$ cat src/rtl/sparc_muldiv_iter.sv
// Iterative SPARCv8 multiply/divide: radix-2 shift-add multiplier and restoring divider.
// Define MULDIV_DIV_EN to build the divider; without it divide ops finish at once with illegal_op.
module sparc_muldiv_iter #(
   parameter int unsigned WIDTH = 32,
   parameter int unsigned CNT_W = $clog2(WIDTH + 1)
) (
   input  logic             clk,
   input  logic             reset,
   input  logic             start,
   input  logic [2:0]       op,
   input  logic [WIDTH-1:0] rs1,
   input  logic [WIDTH-1:0] rs2,
   input  logic [WIDTH-1:0] y_in,
   output logic             busy,
   output logic             done,
   output logic [WIDTH-1:0] rd,
   output logic [WIDTH-1:0] y_out,
   output logic [3:0]       icc_out,
   output logic             icc_we,
   output logic             division_by_zero,
   output logic             illegal_op
);
   typedef enum logic [1:0] {StIdle, StRun, StFix, StDone} state_e;

   localparam logic [WIDTH-1:0] MinNeg  = {1'b1, {(WIDTH - 1){1'b0}}};
   localparam logic [WIDTH-1:0] MaxPos  = ~MinNeg;
   localparam logic [CNT_W-1:0] LastCnt = CNT_W'(WIDTH);

   state_e             r_state, w_state_d;
   logic [CNT_W-1:0]   r_cnt;
   logic [2*WIDTH-1:0] r_acc, w_acc_next, w_acc_init, w_prod;
   logic [WIDTH-1:0]   r_opnd, w_opnd_init, r_rd, r_y_out, w_res_rd, w_res_y, w_mag1, w_mag2;
   logic [WIDTH:0]     w_mul_sum;
   logic [3:0]         r_icc;
   logic               r_sign, r_set_icc, r_skip, r_dbz, r_ill;
   logic               w_accept, w_neg1, w_neg2, w_sign, w_skip_req, w_dbz_req, w_ill_req;
   logic               w_res_ovf;
`ifdef MULDIV_DIV_EN
   logic               r_div, r_signed, r_pre_ovf;
   logic [WIDTH-1:0]   r_y, w_q;
   logic               w_negy;
   logic [2*WIDTH-1:0] w_dvd, w_mag_dvd, w_div_next;
   logic [WIDTH:0]     w_rem, w_diff;
`else
   logic               w_unused_y;
`endif

   assign busy             = (r_state == StRun) || (r_state == StFix);
   assign done             = (r_state == StDone);
   assign rd               = r_rd;
   assign y_out            = r_y_out;
   assign icc_out          = r_icc;
   assign division_by_zero = r_dbz;
   assign illegal_op       = r_ill;
   assign icc_we           = done && r_set_icc && !r_dbz && !r_ill;

   assign w_accept   = start && !busy;
   assign w_neg1     = op[0] && rs1[WIDTH-1];
   assign w_neg2     = op[0] && rs2[WIDTH-1];
   assign w_mag1     = w_neg1 ? -rs1 : rs1;
   assign w_mag2     = w_neg2 ? -rs2 : rs2;
   assign w_skip_req = w_dbz_req || w_ill_req;

   // Multiply step: add multiplicand into the high half when the multiplier LSB is set.
   assign w_mul_sum = {1'b0, r_acc[2*WIDTH-1:WIDTH]} + (r_acc[0] ? {1'b0, r_opnd} : '0);
   assign w_prod    = r_sign ? -r_acc : r_acc;

`ifdef MULDIV_DIV_EN
   assign w_negy      = op[0] && y_in[WIDTH-1];
   assign w_dvd       = {y_in, rs1};
   assign w_mag_dvd   = w_negy ? -w_dvd : w_dvd;
   assign w_dbz_req   = op[1] && (rs2 == '0);
   assign w_ill_req   = 1'b0;
   assign w_sign      = op[1] ? (w_negy ^ w_neg2) : (w_neg1 ^ w_neg2);
   assign w_acc_init  = op[1] ? w_mag_dvd : {{WIDTH{1'b0}}, w_mag2};
   assign w_opnd_init = op[1] ? w_mag2 : w_mag1;
   // Restoring step: high half is the partial remainder, quotient bits shift in at the bottom.
   assign w_rem       = {r_acc[2*WIDTH-1:WIDTH], r_acc[WIDTH-1]};
   assign w_diff      = w_rem - {1'b0, r_opnd};
   assign w_div_next  = w_diff[WIDTH] ? {w_rem[WIDTH-1:0], r_acc[WIDTH-2:0], 1'b0}
                                      : {w_diff[WIDTH-1:0], r_acc[WIDTH-2:0], 1'b1};
   assign w_acc_next  = r_div ? w_div_next : {w_mul_sum, r_acc[WIDTH-1:1]};
   assign w_q         = r_acc[WIDTH-1:0];
`else
   assign w_dbz_req   = 1'b0;
   assign w_ill_req   = op[1];
   assign w_sign      = w_neg1 ^ w_neg2;
   assign w_acc_init  = {{WIDTH{1'b0}}, w_mag2};
   assign w_opnd_init = w_mag1;
   assign w_acc_next  = {w_mul_sum, r_acc[WIDTH-1:1]};
   assign w_unused_y  = ^y_in;
`endif

   always_comb begin
      w_res_rd  = w_prod[WIDTH-1:0];
      w_res_y   = w_prod[2*WIDTH-1:WIDTH];
      w_res_ovf = 1'b0;
`ifdef MULDIV_DIV_EN
      if (r_div) begin
         w_res_y = r_y;
         if (!r_signed) begin
            w_res_ovf = r_pre_ovf;
            w_res_rd  = r_pre_ovf ? '1 : w_q;
         end else if (!r_sign) begin
            w_res_ovf = r_pre_ovf || w_q[WIDTH-1];
            w_res_rd  = w_res_ovf ? MaxPos : w_q;
         end else begin
            w_res_ovf = r_pre_ovf || (w_q > MinNeg);
            w_res_rd  = w_res_ovf ? MinNeg : -w_q;
         end
      end
`endif
   end

   always_comb begin
      w_state_d = r_state;
      case (r_state)
         StIdle, StDone: begin
            if (start) w_state_d = w_skip_req ? StFix : StRun;
            else       w_state_d = StIdle;
         end
         // One extra RUN cycle after the last iteration keeps latency at WIDTH+2.
         StRun:   if (r_cnt == LastCnt) w_state_d = StFix;
         StFix:   w_state_d = StDone;
         default: w_state_d = StIdle;
      endcase
   end

   always_ff @(posedge clk) begin
      if (reset) r_state <= StIdle;
      else       r_state <= w_state_d;
   end

   always_ff @(posedge clk) begin
      if (reset) begin
         r_cnt     <= '0;
         r_acc     <= '0;
         r_opnd    <= '0;
         r_sign    <= 1'b0;
         r_set_icc <= 1'b0;
         r_skip    <= 1'b0;
         r_dbz     <= 1'b0;
         r_ill     <= 1'b0;
         r_rd      <= '0;
         r_y_out   <= '0;
         r_icc     <= '0;
`ifdef MULDIV_DIV_EN
         r_div     <= 1'b0;
         r_signed  <= 1'b0;
         r_pre_ovf <= 1'b0;
         r_y       <= '0;
`endif
      end else if (w_accept) begin
         r_cnt     <= '0;
         r_acc     <= w_acc_init;
         r_opnd    <= w_opnd_init;
         r_sign    <= w_sign;
         r_set_icc <= op[2];
         r_skip    <= w_skip_req;
         r_dbz     <= w_dbz_req;
         r_ill     <= w_ill_req;
`ifdef MULDIV_DIV_EN
         r_div     <= op[1];
         r_signed  <= op[0];
         r_pre_ovf <= op[1] && (w_mag_dvd[2*WIDTH-1:WIDTH] >= w_mag2);
         r_y       <= y_in;
`endif
      end else if (r_state == StRun && r_cnt != LastCnt) begin
         r_acc <= w_acc_next;
         r_cnt <= r_cnt + 1'b1;
      end else if (r_state == StFix && !r_skip) begin
         r_rd    <= w_res_rd;
         r_y_out <= w_res_y;
         r_icc   <= {w_res_rd[WIDTH-1], (w_res_rd == '0), w_res_ovf, 1'b0};
      end
   end
endmodule
$ cat config.mk
export PLATFORM = asap7
export DESIGN_NAME = sparc_muldiv_iter
export DESIGN_NICKNAME = d
export VERILOG_FILES = /design/src/rtl/sparc_muldiv_iter.sv
export SDC_FILE = /design/constraint.sdc
export NUM_CORES = 1
export LEC_CHECK = 0
export ABC_AREA = 1
export BUFFER_PORTS_ARGS = -buffer_cell BUFx2_ASAP7_75t_R
export CELL_PAD_IN_SITES_DETAIL_PLACEMENT = 1
export CELL_PAD_IN_SITES_GLOBAL_PLACEMENT = 2
export CORE_MARGIN = 3
export CORE_UTILIZATION = 41
export CORNER = WC
export DETAILED_ROUTE_END_ITERATION = 8
export GPL_ROUTABILITY_DRIVEN = 0
export PLACE_DENSITY_LB_ADDON = 0.1
export SLEW_MARGIN = 20
export SYNTH_ARGS = -nofsm -noshare
export SYNTH_HDL_FRONTEND = slang
export SYNTH_SLANG_ARGS = --single-unit
$ cat constraint.sdc
# times in ps, capacitances in fF
create_clock -name clk -period 800 [get_ports clk]
set_input_delay 80 -clock clk [delete_from_list [all_inputs] [get_ports clk]]
set_output_delay 80 -clock clk [all_outputs]
set_load 10 [all_outputs]
$ cat asap7_excerpts/config.mk
# Excerpt of asap7/config.mk
# A value set with ?= is a default, which the design's own settings replace.
export DONT_USE_CELLS          = *x1p*_ASAP7* *xp*_ASAP7*
export DONT_USE_CELLS          += SDF* ICG*
export PLACE_DENSITY ?= 0.60
export MIN_ROUTING_LAYER       ?= M2
export MIN_CLK_ROUTING_LAYER   ?= M4
export MAX_ROUTING_LAYER       ?= M7
$ cat asap7_excerpts/tech.lef
# Excerpt of asap7/lef/asap7_tech_1x_201209.lef
LAYER M2
  TYPE ROUTING ;
  DIRECTION HORIZONTAL ;
  WIDTH 0.018 ;
  PITCH 0.045 0.036 ;
END M2
LAYER M3
  TYPE ROUTING ;
  DIRECTION VERTICAL ;
  PITCH 0.036 ;
  WIDTH 0.018 ;
END M3
LAYER M4
  TYPE ROUTING ;
  DIRECTION HORIZONTAL ;
  PITCH 0.048 ;
  WIDTH 0.024 ;
END M4
LAYER M5
  TYPE ROUTING ;
  DIRECTION VERTICAL ;
  PITCH 0.048 ;
  WIDTH 0.024 ;
END M5
LAYER M6
  TYPE ROUTING ;
  DIRECTION HORIZONTAL ;
  PITCH 0.064 ;
  WIDTH 0.032 ;
END M6
LAYER M7
  TYPE ROUTING ;
  DIRECTION VERTICAL ;
  PITCH 0.064 ;
  WIDTH 0.032 ;
  TYPE ROUTING ;
  DIRECTION VERTICAL ;
END M7
# Excerpt of asap7/lef/asap7sc7p5t_28_R_1x_220121a.lef
SITE asap7sc7p5t
  CLASS CORE ;
  SIZE 0.054 BY 0.270 ;
END asap7sc7p5t
$ cat asap7_excerpts/setRC.tcl
# Excerpt of asap7/setRC.tcl
# Resistance in kohm and capacitance in fF, per um of wire. Final timing uses extracted values instead.
set_layer_rc -layer M2 -resistance 4.62311E-02 -capacitance 1.84542E-01
set_layer_rc -layer M3 -resistance 3.63251E-02 -capacitance 1.53955E-01
set_layer_rc -layer M4 -resistance 2.03083E-02 -capacitance 1.89434E-01
set_layer_rc -layer M5 -resistance 1.93005E-02 -capacitance 1.71593E-01
set_layer_rc -layer M6 -resistance 1.18619E-02 -capacitance 1.76146E-01
set_layer_rc -layer M7 -resistance 1.25311E-02 -capacitance 1.47030E-01
set_wire_rc -signal -resistance 3.23151E-02 -capacitance 1.73323E-01
set_wire_rc -clock -resistance 5.13971E-02 -capacitance 1.44549E-01
$ cat asap7_excerpts/cells.lib
/* Excerpt of the cell library that the flow read, with its values unchanged. Cells: for some kinds
   of gate, the type with the most instances after synthesis of run 1. Some cells of the worst setup
   path after synthesis of run 1 are included. Delay tables are given for some arcs of that path,
   cut to the rows and columns near its slews and loads. The other tables are samples, cut to their
   first index points. All files have the units and conditions of the first. Everything else is left
   out. */
/* asap7/lib/NLDM/asap7sc7p5t_AO_RVT_SS_nldm_211120.lib.gz */
library (asap7sc7p5t_AO_RVT_SS_nldm_211120) {
  delay_model : table_lookup;
  capacitive_load_unit (1,ff);
  leakage_power_unit : "1pW";
  time_unit : "1ps";
  voltage_unit : "1V";
  nom_temperature : 100;
  nom_voltage : 0.63;
  operating_conditions (PVT_0P63V_100C) {
    process : 1;
    temperature : 100;
    voltage : 0.63;
  }
  lu_table_template (delay_template_7x7_x1) {
    variable_1 : input_net_transition;
    variable_2 : total_output_net_capacitance;
  }
  power_lut_template (power_template_7x7_x1) {
    variable_1 : input_transition_time;
    variable_2 : total_output_net_capacitance;
  }
  cell (AOI21x1_ASAP7_75t_R) {
    area : 0.11664;
    leakage_power () {
      value : 1808.77;
    }
    pin (Y) {
      direction : output;
      function : "(!A1 * !B) + (!A2 * !B)";
      max_capacitance : 23.04;
      timing () {
        related_pin : "A2";
        timing_sense : negative_unate;
        timing_type : combinational;
        cell_fall (delay_template_7x7_x1) {
          index_1 ("20, 40, 80");
          index_2 ("1.44, 2.88, 5.76");
          values ( \
            "18.0327, 24.4116, 37.0325", \
            "22.541, 29.6529, 42.3561", \
            "29.4276, 37.9724, 52.5828" \
          );
        }
      }
      internal_power () {
        related_pin : "B";
        when : "(!A1 * !A2)";
        rise_power (power_template_7x7_x1) {
          index_1 ("5, 10");
          index_2 ("0.36, 0.72, 1.44");
          values ( \
            "0.200652, 0.203109, 0.205499", \
            "0.197194, 0.198497, 0.201879" \
          );
        }
      }
    }
    pin (A1) {
      direction : input;
      capacitance : 1.02945;
    }
    pin (A2) {
      direction : input;
      capacitance : 0.885352;
    }
    pin (B) {
      direction : input;
      capacitance : 1.06635;
    }
  }
}
/* asap7/lib/NLDM/asap7sc7p5t_INVBUF_RVT_SS_nldm_220122.lib.gz */
library (asap7sc7p5t_INVBUF_RVT_SS_nldm_211120) {
  lu_table_template (delay_template_7x7_x1) {
    variable_1 : input_net_transition;
    variable_2 : total_output_net_capacitance;
  }
  cell (BUFx3_ASAP7_75t_R) {
    area : 0.08748;
    pin (Y) {
      direction : output;
      function : "A";
      max_capacitance : 92.16;
      timing () {
        related_pin : "A";
        timing_sense : positive_unate;
        timing_type : combinational;
        cell_fall (delay_template_7x7_x1) {
          index_1 ("10, 20");
          index_2 ("1.44, 2.88");
          values ( \
            "26.432, 29.8185", \
            "30.0864, 33.4763" \
          );
        }
      }
    }
    pin (A) {
      direction : input;
      capacitance : 0.587707;
    }
  }
  cell (INVx1_ASAP7_75t_R) {
    area : 0.04374;
    leakage_power () {
      value : 707.158;
    }
    pin (Y) {
      direction : output;
      function : "!A";
      max_capacitance : 46.08;
    }
    pin (A) {
      direction : input;
      capacitance : 0.578766;
    }
  }
}
/* asap7/lib/NLDM/asap7sc7p5t_OA_RVT_SS_nldm_211120.lib.gz */
library (asap7sc7p5t_OA_RVT_SS_nldm_211120) {
  lu_table_template (delay_template_7x7_x1) {
    variable_1 : input_net_transition;
    variable_2 : total_output_net_capacitance;
  }
  cell (OAI21x1_ASAP7_75t_R) {
    area : 0.11664;
    pin (Y) {
      direction : output;
      function : "(!A1 * !A2) + (!B)";
      max_capacitance : 46.08;
      timing () {
        related_pin : "A2";
        timing_sense : negative_unate;
        timing_type : combinational;
        cell_rise (delay_template_7x7_x1) {
          index_1 ("20, 40");
          index_2 ("1.44, 2.88, 5.76, 11.52");
          values ( \
            "23.5581, 32.7193, 51.0865, 87.5827", \
            "28.2691, 37.8724, 56.1437, 92.663" \
          );
        }
      }
    }
    pin (A1) {
      direction : input;
      capacitance : 1.02824;
    }
    pin (A2) {
      direction : input;
      capacitance : 0.874367;
    }
    pin (B) {
      direction : input;
      capacitance : 1.16756;
    }
  }
}
/* asap7/lib/NLDM/asap7sc7p5t_SEQ_RVT_SS_nldm_220123.lib */
library (asap7sc7p5t_SEQ_RVT_SS_nldm_220123) {
  lu_table_template (delay_template_7x7) {
    variable_1 : input_net_transition;
    variable_2 : total_output_net_capacitance;
  }
  power_lut_template (passive_power_template_7x1) {
    variable_1 : input_transition_time;
  }
  cell (DFFHQNx1_ASAP7_75t_R) {
    area : 0.2916;
    leakage_power () {
      value : 3148.24;
    }
    pin (QN) {
      direction : output;
      function : "IQN";
      max_capacitance : 46.08;
      timing () {
        related_pin : "CLK";
        timing_sense : non_unate;
        timing_type : rising_edge;
        cell_fall (delay_template_7x7) {
          index_1 ("5, 10");
          index_2 ("2.88, 5.76, 11.52");
          values ( \
            "90.3294, 109.369, 140.568", \
            "92.1511, 111.196, 142.39" \
          );
        }
      }
    }
    pin (CLK) {
      direction : input;
      capacitance : 0.446638;
      internal_power () {
        when : "(!D * !QN)";
        fall_power (passive_power_template_7x1) {
          index_1 ("5, 10, 20");
          values ( \
            "0.451302, 0.449199, 0.445102" \
          );
        }
      }
    }
    pin (D) {
      direction : input;
      capacitance : 0.524726;
    }
    ff (IQN,IQNN) {
      clocked_on : "CLK";
      next_state : "!D";
    }
  }
}
/* asap7/lib/NLDM/asap7sc7p5t_SIMPLE_RVT_SS_nldm_211120.lib.gz */
library (asap7sc7p5t_SIMPLE_RVT_SS_nldm_211120) {
  lu_table_template (delay_template_7x7_x1) {
    variable_1 : input_net_transition;
    variable_2 : total_output_net_capacitance;
  }
  cell (AND2x2_ASAP7_75t_R) {
    area : 0.08748;
    pin (Y) {
      direction : output;
      function : "(A * B)";
      max_capacitance : 92.16;
      timing () {
        related_pin : "B";
        timing_sense : positive_unate;
        timing_type : combinational;
        cell_rise (delay_template_7x7_x1) {
          index_1 ("40, 80");
          index_2 ("1.44, 2.88");
          values ( \
            "39.1545, 44.7979", \
            "48.3686, 54.1786" \
          );
        }
      }
    }
    pin (A) {
      direction : input;
      capacitance : 0.447496;
    }
    pin (B) {
      direction : input;
      capacitance : 0.490388;
    }
  }
  cell (NAND2x1_ASAP7_75t_R) {
    area : 0.08748;
    leakage_power () {
      value : 1019.9;
    }
    pin (Y) {
      direction : output;
      function : "(!A) + (!B)";
      max_capacitance : 46.08;
    }
    pin (A) {
      direction : input;
      capacitance : 0.924899;
    }
    pin (B) {
      direction : input;
      capacitance : 0.924444;
    }
  }
}
[Yosys cells after proc, flatten, opt, wreduce, memory -nomap -nowiden]
Cells that the tools add are included.
Cells by class
  add/subtract/negate cells: 5
  equal/unequal tests: 6
  mux-type cells: 10
  bitwise logic cells: 3
  reduce and logical (&&, ||, !) cells: 16
Operators by type and width (number)
  $mux 32: 5
  $mux 64: 1
  $neg 32->32: 2
  $neg 64->64: 1
  $add 32x32->33: 1
  $logic_not 32->1: 1
  $logic_and 1x1->1: 7
  $add 6x1->6 const B: 1
  $eq 6x6->1 const B: 1
  $mux 2: 3
  $ne 6x6->1 const B: 1
  $pmux 2 s3: 1
  $eq 2x2->1 const B: 2
  $reduce_or 2->1: 2
  $reduce_and 3->1: 1
  $eq 2x1->1 const B: 1
  $logic_not 1->1: 2
  $logic_not 2->1: 1
  $ne 2x1->1 const B: 1
  $not 1->1: 2
  $reduce_bool 2->1: 1
  $logic_or 1x1->1: 1
  $xor 1x1->1: 1
Storage, ports and cells
  flip-flop bits (word level): 173
  bits of input ports: 102
  output and inout port bits: 73
  word-level logic and storage cells: 51

[Depth between registers and ports, before layout]
Gate-level depths: netlist of run 1.
  word-level depth: 6
  gate-level depth with buffers: 14
  depth with buffers taken out: 13

[Least setup slack after synthesis of run 1]
OpenSTA, ideal clock, no wires.
  kind: register to register
  start point: register r_acc[0]
  end point: register r_acc[61]
  setup time: 30.0 ps
  data arrival time: 517.0 ps
  data required time: 770.0 ps
  path slack: 253.0 ps
  stages on the path, launching flop included: 13
  path buffers: 3
  clock period less this slack: 547.0 ps
  cells stage by stage: DFFHQNx1 -> BUFx12f -> BUFx12f -> OR3x1 -> BUFx3 -> FAx1 -> NAND2x1 -> OAI21x1 -> AOI21x1 -> OAI21x1 -> AND2x2 -> OAI21x1 -> AOI21x1
Between the ends
  longest elaborated chain between the ends: 2
Ends and longest elaborated chain
  from (decl): line 31  | logic [2*WIDTH-1:0] r_acc, w_acc_next, w_acc_init, w_prod;
  from (signal assigned): line 155  | r_acc <= w_acc_init;
  from (signal assigned): line 169  | r_acc <= w_acc_next;
  $mux 32: line 65  | assign w_mul_sum = {1'b0, r_acc[2*WIDTH-1:WIDTH]} + (r_acc[0] ? {1'b0, r_opnd} : '0);
  $add 32x32->33: line 65
Every way passes these cells.
A chain may end at the register's enable or synchronous reset.

[Final worst setup path of run 1]
  start point: register r_acc[0]
  end point: register r_acc[51]
The elaborated chain is that of the path after synthesis.

[Use of the excerpt's cells after synthesis of run 1]
Instances and area
  INVx1: number 309, total area 13.516 sq um
  AOI21x1: number 191, total area 22.278 sq um
  NAND2x1: number 177, total area 15.484 sq um
  DFFHQNx1: number 172, total area 50.155 sq um
  OAI21x1: number 109, total area 12.714 sq um
  AND2x2: number 77, total area 6.736 sq um
  BUFx3: number 4, total area 0.350 sq um
  types not in the excerpt (34): number 919, total area 95.572 sq um
  total: number 1958, total area 216.805 sq um

[Slew, load and delay along the worst setup path after synthesis of run 1]
OpenSTA, ideal clock, no wires.
Launch
  kind: register to register
  clock arrival at the launching flip-flop: 0.0 ps
Arc by arc
  DFFHQNx1: arc CLK to QN, edges rise to fall, input transition 0.0 ps, fanout 2, output load 3.81 fF, cell delay 94.7 ps, output arrival 94.7 ps
  BUFx12f: arc A to Y, edges fall to fall, input transition 63.6 ps, fanout 10, output load 11.07 fF, cell delay 45.2 ps, output arrival 139.9 ps
  BUFx12f: arc A to Y, edges fall to fall, input transition 19.5 ps, fanout 10, output load 7.39 fF, cell delay 29.9 ps, output arrival 169.7 ps
  OR3x1: arc A to Y, edges fall to fall, input transition 14.3 ps, fanout 1, output load 0.59 fF, cell delay 40.9 ps, output arrival 210.7 ps
  BUFx3: arc A to Y, edges fall to fall, input transition 18.4 ps, fanout 3, output load 2.87 fF, cell delay 32.8 ps, output arrival 243.5 ps
  FAx1: arc CI to CON, edges fall to rise, input transition 17.3 ps, fanout 2, output load 1.83 fF, cell delay 45.8 ps, output arrival 289.3 ps
  NAND2x1: arc A to Y, edges rise to fall, input transition 86.2 ps, fanout 2, output load 2.07 fF, cell delay 33.4 ps, output arrival 322.7 ps
  OAI21x1: arc A2 to Y, edges fall to rise, input transition 34.4 ps, fanout 3, output load 3.58 fF, cell delay 40.9 ps, output arrival 363.6 ps
  AOI21x1: arc A2 to Y, edges rise to fall, input transition 64.5 ps, fanout 3, output load 2.74 fF, cell delay 34.0 ps, output arrival 397.5 ps
  OAI21x1: arc A1 to Y, edges fall to rise, input transition 40.9 ps, fanout 5, output load 3.53 fF, cell delay 44.1 ps, output arrival 441.6 ps
  AND2x2: arc B to Y, edges rise to rise, input transition 64.7 ps, fanout 1, output load 0.87 fF, cell delay 42.6 ps, output arrival 484.2 ps
  OAI21x1: arc A2 to Y, edges rise to fall, input transition 16.4 ps, fanout 1, output load 1.03 fF, cell delay 15.4 ps, output arrival 499.6 ps
  AOI21x1: arc A1 to Y, edges fall to rise, input transition 24.4 ps, fanout 1, output load 0.52 fF, cell delay 17.4 ps, output arrival 517.0 ps
End of the path
  data arrival time: 517.0 ps
  data required time: 770.0 ps
  path slack: 253.0 ps

==> results_dict.tcl, run 1 <==
set metrics [dict create \
    cts_setup_buffers 0 \
    grt_pass1_vias 15500 \
    drive_gt1_share_pct 29.3 \
    postRouteWirelength_um 6150 \
    first_pass_iters 4 \
    dieWidth_um 29.0 \
    highest_layer "M5" \
    io_pins 175 \
    cts_tree "built" \
    ys_top_cells_by_area "DFFHQNx1 (23%), AOI21x1 (10%), OA21x2 (7.4%)" \
    diodes 0 \
    critPathKind "flip-flop to flip-flop" \
    p_leak_nw 2970 \
    dieHeight_um 29.0 \
    area_delta_synth_final_pct 9.33 \
    vdd_drop_max_mv 1.34 \
    startpoint "r_acc[0]" \
    ys_types 41 \
    hold_path_class "input port to flip-flop" \
    wl_m2_um 2790 \
    max_slew_margin_pct 29.4 \
    cts_buffers 17 \
    ctsRootBufferMaster "BUFx8" \
    synth-compound-area-share_pct 31.4 \
    syn_avg_cell_area_um2 0.111 \
    grt_max_degree 70 \
    r2r_cells 12 \
    dp_hpwl_um 5070 \
    yosysTopAreaCell "DFFHQNx1" \
    coreArea_um2 521 \
    rows 84 \
    synth_xor_xnor_area_share_pct 8.08 \
    cellPowerDensity_mw_per_mm2 3920 \
    rsz0062_at_grt "false" \
    worstPathRequired_ps 894 \
    post-route-min-period_ps 648 \
    cp_max_fo 22 \
    design_area_um2 237 \
    clock-sinks 172 \
    run_status "finished, final reports clean" \
    hold_violations 0 \
    ys_ff_latch 172 \
    synth.cell_area_um2 217 \
    port_buffers 139 \
    arrival_ps 743 \
    via_per_inst 7.39 \
    maxCapViolations 0 \
    synth-warning-count 1 \
    fmax_ghz 1.54 \
    reg2reg_from "r_acc[0]" \
    post-place-ws_ps 152 \
    start_kind "flip-flop" \
    final_util_pct 45.5 \
    layout_commonest_cell "INVx1" \
    maxSlewViolCount 0 \
    worstReg2RegEnd "r_acc[51]" \
    grt_overflow_total 0 \
    netlist_instances 1958 \
    setup_viol 0 \
    worst_setup_path_end_kind "flip-flop" \
    route.detailed.wl_per_inst_um 2.73 \
    fin_nets 2171 \
    yosys.area_share.simple_pct 27.4 \
    async_flop_share_pct 0 \
    path_clk_slew_ps 21 \
    fillers 3669 \
    ctsResizeCount 0 \
    clk_latency_ps 121 \
    cts_buffer_depth 2 \
    netlist.area_leader.share_pct 23.1 \
    dieArea_um2 841 \
    final_cell_mix "INVx1 (304), AOI21x1 (191), NAND2x1 (177), BUFx2 (174), DFFHQNx1 (170)" \
    ys.flop_type "DFFHQNx1" \
    r2r_setup_slack_ps 152 \
    grt_pass1_wl_um 9070 \
    drt-initial-drc-count 237 \
    cp-endpoint "r_acc[51]" \
    synth_comb_area_leader "compound AO/OA/AOI/OAI gates" \
    htree_levels 4 \
    timing.final.crit_share_pct 81.1 \
    initial_core_util_pct 41.7 \
    worst_slew_pin_slew_ps 226 \
    route.m3.wl_um 2620 \
    finalSetupTns_ps 0 \
    dr_wl_m4_um 539 \
    ys_seq_area_share_pct 23.1 \
    post-route-drc-count 0 \
    grtUsageTotal_pct 8.76 \
    clock_skew_ps 11.1 \
    setup_ws_ps 152 \
    synthAdderAreaFrac_pct 0.0941 \
    ant_nets 0 \
    routed-via-count 16600 \
    placed_area_um2 228 \
]
[kinds of logic (layout without fill, tap and decap cells)]
kind of cell,Yosys count,after routing
XOR/XNOR,109,109
buffers and inverters,410,531
other,1,3
adder cells (fa/ha/maj),1,1
AO/OA/AOI/OAI,635,635
AND/OR/NAND/NOR,630,630
flip-flops,172,172
[cell usage after synthesis (17+ instances only)]
library cell / number
INVx1: 309
AOI21x1: 191
NAND2x1: 177
DFFHQNx1: 172
NOR2x1: 159
AO21x1: 158
OA21x2: 157
OAI21x1: 109
XOR2x2: 91
BUFx2: 80
AND2x2: 77
AND3x1: 77
OR3x1: 37
AND4x1: 31
NAND3x1: 25
NAND2x2: 17
[registers in the layout, summed over array words and instances (netlist names), 2 cells and up]
name and flops:
y_out 32, r_opnd 32, r_cnt 6, r_state 2
r_acc 64, rd 32
[routing by layer]
metal  up-vias  GRT usage (%)
M7           -              0
M6           0              0
M5           0           2.17
M4         114           3.31
M3         652           15.6
M2        9300           21.7
M1        6561              -
[how the worst min path moves through the flow]
stage,slack [ps],start,cells past startpoint,endpoint
detailed placement,84,r_opnd[0],1,r_opnd[0]
CTS,2,rs1[0],3,r_opnd[0]
floorplan,79,r_opnd[0],1,r_opnd[0]
global placement,83,r_opnd[0],1,r_opnd[0]
finish,6,rs1[0],3,r_opnd[0]
global route,2,rs1[0],3,r_opnd[0]
[final cells by class]
cell class / instances / area, um^2 / share of cell area (%)
Multi-Input combinational cell: 1375 / 145 / 61.2
Clock buffer: 24 / 7.04 / 2.97
Tap cell: 168 / 4.90 / 2.07
Clock inverter: 8 / 1.24 / 0.523
Tie cell: 3 / 0.131 / 0.0554
Timing Repair Buffer: 181 / 14.3 / 6.02
Sequential cell: 172 / 50.2 / 21.2
Inverter: 318 / 14.2 / 5.99
[critical path, stage by stage (launching register included)]
cell and delay (ps):
DFFHQNx2 138, BUFx2 110, NOR2x1 59, NAND2x2 36
NAND2x2 29, NOR2x1 29, INVx1 31, NOR2x1 44
AOI21x1 32, INVx1 23, AOI21x1 20, OR2x2 42
AOI21x1 17
[what timing repair did]
| item | CTS | global route |
|---|---|---|
| hold buffers | 9 | 0 |
| endpoints found under the setup margin | 0 | 0 |
| endpoints found under the hold margin | 9 | 0 |
[metrics by stage]
stage                     total power, mW  hold WS [ps]  std cells
after detailed placement            0.688          84.0       2206
after global placement              0.684          83.4       2202
after floorplan                     0.620          79.0       1960
final                               0.929          5.57       2249
after global routing                0.961          1.72       2249
after CTS                           0.932          2.08       2247
[where the power goes]
group | internal [mW] | switching, mW | leakage (nW)
Combinational | 0.163 | 0.230 | 2340
Clock | 0.153 | 0.0932 | 167
Sequential | 0.251 | 0.0357 | 464
Total | 0.567 | 0.359 | 2970
No activity file was read; power rests on OpenSTA's default activity.
==> run 2: changes to the inputs <==
--- a/config.mk
+++ b/config.mk
@@ -5,12 +5,12 @@
 export SDC_FILE = /design/constraint.sdc
 export NUM_CORES = 1
 export LEC_CHECK = 0
-export ABC_AREA = 1
+export ABC_AREA = 0
 export BUFFER_PORTS_ARGS = -buffer_cell BUFx2_ASAP7_75t_R
 export CELL_PAD_IN_SITES_DETAIL_PLACEMENT = 1
 export CELL_PAD_IN_SITES_GLOBAL_PLACEMENT = 2
 export CORE_MARGIN = 3
-export CORE_UTILIZATION = 41
+export CORE_UTILIZATION = 35
 export CORNER = WC
 export DETAILED_ROUTE_END_ITERATION = 8
 export GPL_ROUTABILITY_DRIVEN = 0
==> constraint.sdc (replaced) <==
# times in ps, capacitances in fF
create_clock -name clk -period 587 [get_ports clk]
set_input_delay 58.7 -clock clk [delete_from_list [all_inputs] [get_ports clk]]
set_output_delay 58.7 -clock clk [all_outputs]
set_load 10 [all_outputs]
==> results_dict.tcl, run 2 <==
set metrics [dict create \
    rsz0062_at_grt "true" \
    vdd_drop_max_mv 1.87 \
    dp_hpwl_um 4820 \
    maxSlewViolCount 0 \
    area_delta_synth_final_pct 14.1 \
    grt_max_degree 40 \
    hold_path_class "input port to flip-flop" \
    ant_nets 0 \
    final_cell_mix "BUFx2 (357), DFFHQNx1 (170), NAND2x1 (134), INVx1 (129), OA211x2 (121)" \
    dieHeight_um 30.0 \
    htree_levels 4 \
    largest_reg_flops 64 \
    ys_seq_area_share_pct 24.8 \
    ys_ff_latch 172 \
    cpPeakStageDelay_ps 115 \
    top_register "r_acc" \
    power.switching_uw 460 \
    fillers 3627 \
    postRouteWirelength_um 5830 \
    post-route-min-period_ps 619 \
    violations "setup timing" \
    route.m3.wl_um 2310 \
    worst_slew_pin_slew_ps 212 \
    r2r_cells 11 \
    cp_max_fo 19 \
    internal_power_uw 801 \
    ys_top_cells_by_area "DFFHQNx1 (25%), XNOR2x2 (9.2%), BUFx2 (7.8%)" \
    hold_path_depth 4 \
    crit_chain "BUFx6f, BUFx6f, OR2x2, XOR2x2, NAND2x1, OR4x1, BUFx3, OR2x2, OA21x2, XNOR2x2, OAI22x1" \
    cellPowerDensity_mw_per_mm2 5490 \
    clk_latency_ps 120 \
    ys.flop_type "DFFHQNx1" \
    yosysMostFrequentCell "BUFx2" \
    coreArea_um2 570 \
    power.share.switching_pct 36.4 \
    timing.final.crit_share_pct 105 \
    ctsRootBufferMaster "BUFx8" \
    hold_violations 0 \
    multiInputGateArea_um2 130 \
    worstPathRequired_ps 675 \
    post-route-drc-count 0 \
    grt_pass1_wl_um 8490 \
    synth_commonest_cells "BUFx2 (217), DFFHQNx1 (172), NAND2x1 (134), INVx1 (130), OA211x2 (121)" \
    p_leak_nw 3210 \
    dieArea_um2 902 \
    run_status "finished with violations" \
    ys_types 42 \
    netlist_instances 1710 \
    async_flop_share_pct 0 \
    port_buffers 139 \
    initial_core_util_pct 35.5 \
    fin_nets 2003 \
    cts_buffer_depth 2 \
    critPathKind "flip-flop to flip-flop" \
    route.detailed.wl_per_inst_um 2.79 \
    start_kind "flip-flop" \
    regArea_um2 50.2 \
    wl_m2_um 2770 \
    grt_pass1_vias 14300 \
    placed_area_um2 220 \
    yosysTopAreaCell "DFFHQNx1" \
    hold_ws_ps 7.46 \
    syn_avg_cell_area_um2 0.118 \
    setup_ws_ps -32.0 \
    worst_setup_path_end_kind "flip-flop" \
    clock-sinks 172 \
    via_per_inst 7.43 \
    arrival_ps 707 \
    diodes 0 \
    clock_skew_ps 9.33 \
    io_pins 175 \
    dr_wl_m4_um 604 \
    rows 88 \
    slowest_stage "DFFHQNx3" \
    p_seq_share_pct 30.6 \
    p_comb_share_pct 43.2 \
    grtUsageTotal_pct 7.62 \
    finalSetupTns_ps -448 \
    netlist.area_leader.share_pct 24.8 \
    finalPower_mw 1.26 \
    drt-initial-drc-count 344 \
    dieWidth_um 30.0 \
    routed-via-count 15500 \
    fmax_ghz 1.62 \
    cts_buffers 17 \
    synth.cell_area_um2 202 \
    final_util_pct 40.5 \
    synth-warning-count 1 \
    maxCapViolations 0 \
    clock_power_share_pct 26.2 \
    path_clk_slew_ps 20 \
    layout_commonest_cell "BUFx2" \
    setup_viol 33 \
    max_slew_margin_pct 33.7 \
    drive_gt1_share_pct 51.6 \
    design_area_um2 231 \
    cts_tree "built" \
    grt_overflow_total 0 \
    first_pass_iters 4 \
]
## run 2: logic make-up (layout without fill, tap and decap cells)
group | count (synthesis) | in the layout | share of synthesized area, %
AOI/OAI and AO/OA | 443 | 443 | 24.4
xor gates and xnor gates | 175 | 175 | 13.9
adders and majority gates | 21 | 21 | 1.40
buffers and inverters | 356 | 556 | 11.0
DFF | 172 | 172 | 24.8
other | 1 | 3 | 0.0216
and+or+nand+nor | 542 | 542 | 24.4
## run 2: per-stage QoR
stage | cells | setup slack, ps
after global placement | 2035 | -32.6
after floorplan | 1712 | -148
after detailed placement | 2035 | -35.5
after global routing | 2088 | -45.5
final | 2088 | -32.0
after CTS | 2084 | -27.4
## run 2: power by group through the flow
stage / Clock (mW) / Combinational (mW) / Sequential, mW
after floorplan: 0 / 0.460 / 0.389
after global placement: 0 / 0.542 / 0.395
after detailed placement: 0 / 0.545 / 0.396
after CTS: 0.337 / 0.548 / 0.387
after global routing: 0.346 / 0.573 / 0.390
final: 0.332 / 0.546 / 0.387
## run 2: final cells by class
cell class / count / area share (%)
multi-input cells: 1181 / 56.6
well taps: 176 / 2.23
clock buffers: 21 / 2.90
tie cells: 3 / 0.0569
flip-flops and latches: 172 / 21.8
repair buffers: 395 / 13.3
inverters: 130 / 2.48
clock inverters: 10 / 0.715
## run 2: worst max-delay path: cells and delay by family, from the launching register on
| kind | cells | cell delay (ps) |
|---|---|---|
| compound gates | 2 | 58 |
| xor+xnor | 2 | 102 |
| buf+inv | 3 | 137 |
| flops | 1 | 115 |
| simple gates | 4 | 171 |
## run 2: final timing paths
| path | startpoint | to | slack, ps |
|---|---|---|---|
| max | r_acc[0] | r_acc[61] | -32 |
| max reg2reg | r_acc[0] | r_acc[61] | -32 |
| min reg2reg | y_out[26] | y_out[26] | 77 |
| min | rs1[30] | r_opnd[30] | 7 |
## run 2: metal layers
layer | up-vias | track usage [%] | share of wire [%]
M1 | 6144 | - | -
M2 | 8715 | 19.8 | 47
M3 | 586 | 12.6 | 40
M4 | 76 | 3.42 | 10
M5 | 0 | 1.65 | 2.5
M6 | 0 | 0 | 0
M7 | - | 0 | 0
## run 2: what timing repair did
item,CTS,global route
setup buffers,4,2
pin swaps,5,4
hold endpoints to repair,16,0
endpoints found under the setup margin,35,46
hold buffers,14,0
resized for setup,1,1
==> run 3: changes to the inputs <==
--- a/config.mk
+++ b/config.mk
@@ -6,7 +6,7 @@
 export NUM_CORES = 1
 export LEC_CHECK = 0
 export ABC_AREA = 0
-export BUFFER_PORTS_ARGS = -buffer_cell BUFx2_ASAP7_75t_R
+export BUFFER_PORTS_ARGS = -buffer_cell BUFx3_ASAP7_75t_R
 export CELL_PAD_IN_SITES_DETAIL_PLACEMENT = 1
 export CELL_PAD_IN_SITES_GLOBAL_PLACEMENT = 2
 export CORE_MARGIN = 3
==> results_dict.tcl, run 3 (synthesized netlist as in run 2, its figures left out) <==
set metrics [dict create \
    dieWidth_um 30.0 \
    start_kind "flip-flop" \
    p_leak_nw 3290 \
    grt_pass1_wl_um 8510 \
    layout_commonest_cell "BUFx2" \
    postRouteWirelength_um 5810 \
    max_slew_margin_pct 38.0 \
    grtUsageTotal_pct 7.62 \
    layout.cells.non_filler 2081 \
    worstPathRequired_ps 695 \
    ant_nets 0 \
    htree_levels 4 \
    grt_pass1_vias 14300 \
    grt_overflow_total 0 \
    p_comb_share_pct 43.5 \
    rsz0062_at_grt "true" \
    drt-initial-drc-count 308 \
    top_register "r_acc" \
    cellPowerDensity_mw_per_mm2 5460 \
    cts_buffers 17 \
    coreArea_um2 570 \
    worst_setup_path_end_kind "flip-flop" \
    dp_hpwl_um 4800 \
    fin_nets 1995 \
    drive_gt1_share_pct 51.7 \
    vdd_drop_max_mv 2.01 \
    rows 88 \
    internal_power_uw 799 \
    clock_skew_ps 9.30 \
    post-route-min-period_ps 613 \
    critPathKind "flip-flop to flip-flop" \
    run_status "finished with violations" \
    clock_power_share_pct 26.0 \
    setup_ws_ps -25.9 \
    p_seq_share_pct 30.5 \
    cp_max_fo 4 \
    clock-sinks 172 \
    design_area_um2 232 \
    area_delta_synth_final_pct 15.0 \
    io_pins 175 \
    final_cell_mix "BUFx2 (209), DFFHQNx1 (170), BUFx3 (162), NAND2x1 (134), INVx1 (128)" \
    finalSetupTns_ps -345 \
    power.share.switching_pct 36.8 \
    finalPower_mw 1.27 \
    power.switching_uw 467 \
    fillers 3622 \
    routed-via-count 15500 \
    timing.final.crit_share_pct 104 \
    fmax_ghz 1.63 \
    cts_tree "built" \
    diodes 0 \
    placed_area_um2 221 \
    dieArea_um2 902 \
    dp.cells 2025 \
    ctsRootBufferMaster "BUFx8" \
    setup_viol 25 \
    post-place-ws_ps -39.1 \
    violations "setup timing" \
    first_pass_iters 4 \
    dieHeight_um 30.0 \
    clk_latency_ps 119 \
    post-route-drc-count 0 \
    worst_slew_pin_slew_ps 199 \
    arrival_ps 720 \
    hold_path_class "input port to flip-flop" \
    via_per_inst 7.45 \
    cts_buffer_depth 2 \
    largest_reg_flops 64 \
    path_clk_slew_ps 21 \
    route.detailed.wl_per_inst_um 2.79 \
    initial_core_util_pct 35.5 \
    maxCapViolations 0 \
    grt_max_degree 42 \
    maxSlewViolCount 0 \
    hold_violations 0 \
    port_buffers 139 \
]
run 3: power by group through the flow:
stage / Clock [mW] / Sequential [mW] / Combinational, mW
floorplan: 0 / 0.389 / 0.460
finish: 0.330 / 0.387 / 0.553
CTS: 0.335 / 0.387 / 0.555
global placement: 0 / 0.395 / 0.548
detailed placement: 0 / 0.396 / 0.551
global route: 0.346 / 0.390 / 0.579
run 3: per-layer routing:
layer / wire (um) / part of all wire [%] / GRT usage, %
M4: 557 / 9.6 / 3.20
M6: 0 / 0 / 0
M3: 2320 / 40 / 12.6
M2: 2790 / 48 / 20.0
M5: 143 / 2.5 / 1.62
M7: 0 / 0 / 0
run 3: final cells by class:
| cell class | instances | area [um^2] | share of cell area [%] |
|---|---|---|---|
| Clock buffer | 21 | 6.37 | 2.74 |
| Clock inverter | 11 | 2.51 | 1.08 |
| Inverter | 130 | 5.73 | 2.47 |
| Multi-Input combinational cell | 1181 | 130 | 56.2 |
| Sequential cell | 172 | 50.2 | 21.6 |
| Tap cell | 176 | 5.13 | 2.21 |
| Tie cell | 3 | 0.131 | 0.0565 |
| Timing Repair Buffer | 387 | 31.8 | 13.7 |
run 3: timing repair:
action                                  in CTS  in global routing
setup buffers                                3                  5
hold endpoints to repair                    17                  0
pin swaps                                    4                  5
resized for setup                            3                  7
hold buffers                                18                  0
endpoints found under the setup margin      39                 42
run 3: path summary, 6_finish.rpt:
path / startpoint / to / slack, ps / depth (start not counted)
worst max-delay path: r_acc[0] / r_acc[55] / -26 / 11
worst min-delay path: rs1[27] / r_opnd[27] / 7 / 4
worst max register to register: r_acc[0] / r_acc[55] / -26 / 11
worst min register to register: y_out[15] / y_out[15] / 76 / 1
run 3: worst max-delay path: stages (launching register included):
cell,delay [ps]
DFFHQNx3,112
OR3x1,61
FAx1,42
INVx1,39
OR4x1,64
OAI21x1,21
OA211x2,49
OR2x2,32
AO21x1,34
AO221x1,51
XOR2x2,47
OA211x2,47
run 3: per-stage QoR:
stage	utilization, %	hold slack [ps]
after floorplan	-	70.5
after global placement	38.9	77.2
after detailed placement	38.9	77.4
after CTS	40.7	0.00888
after global routing	40.8	1.56
final	40.8	7.33
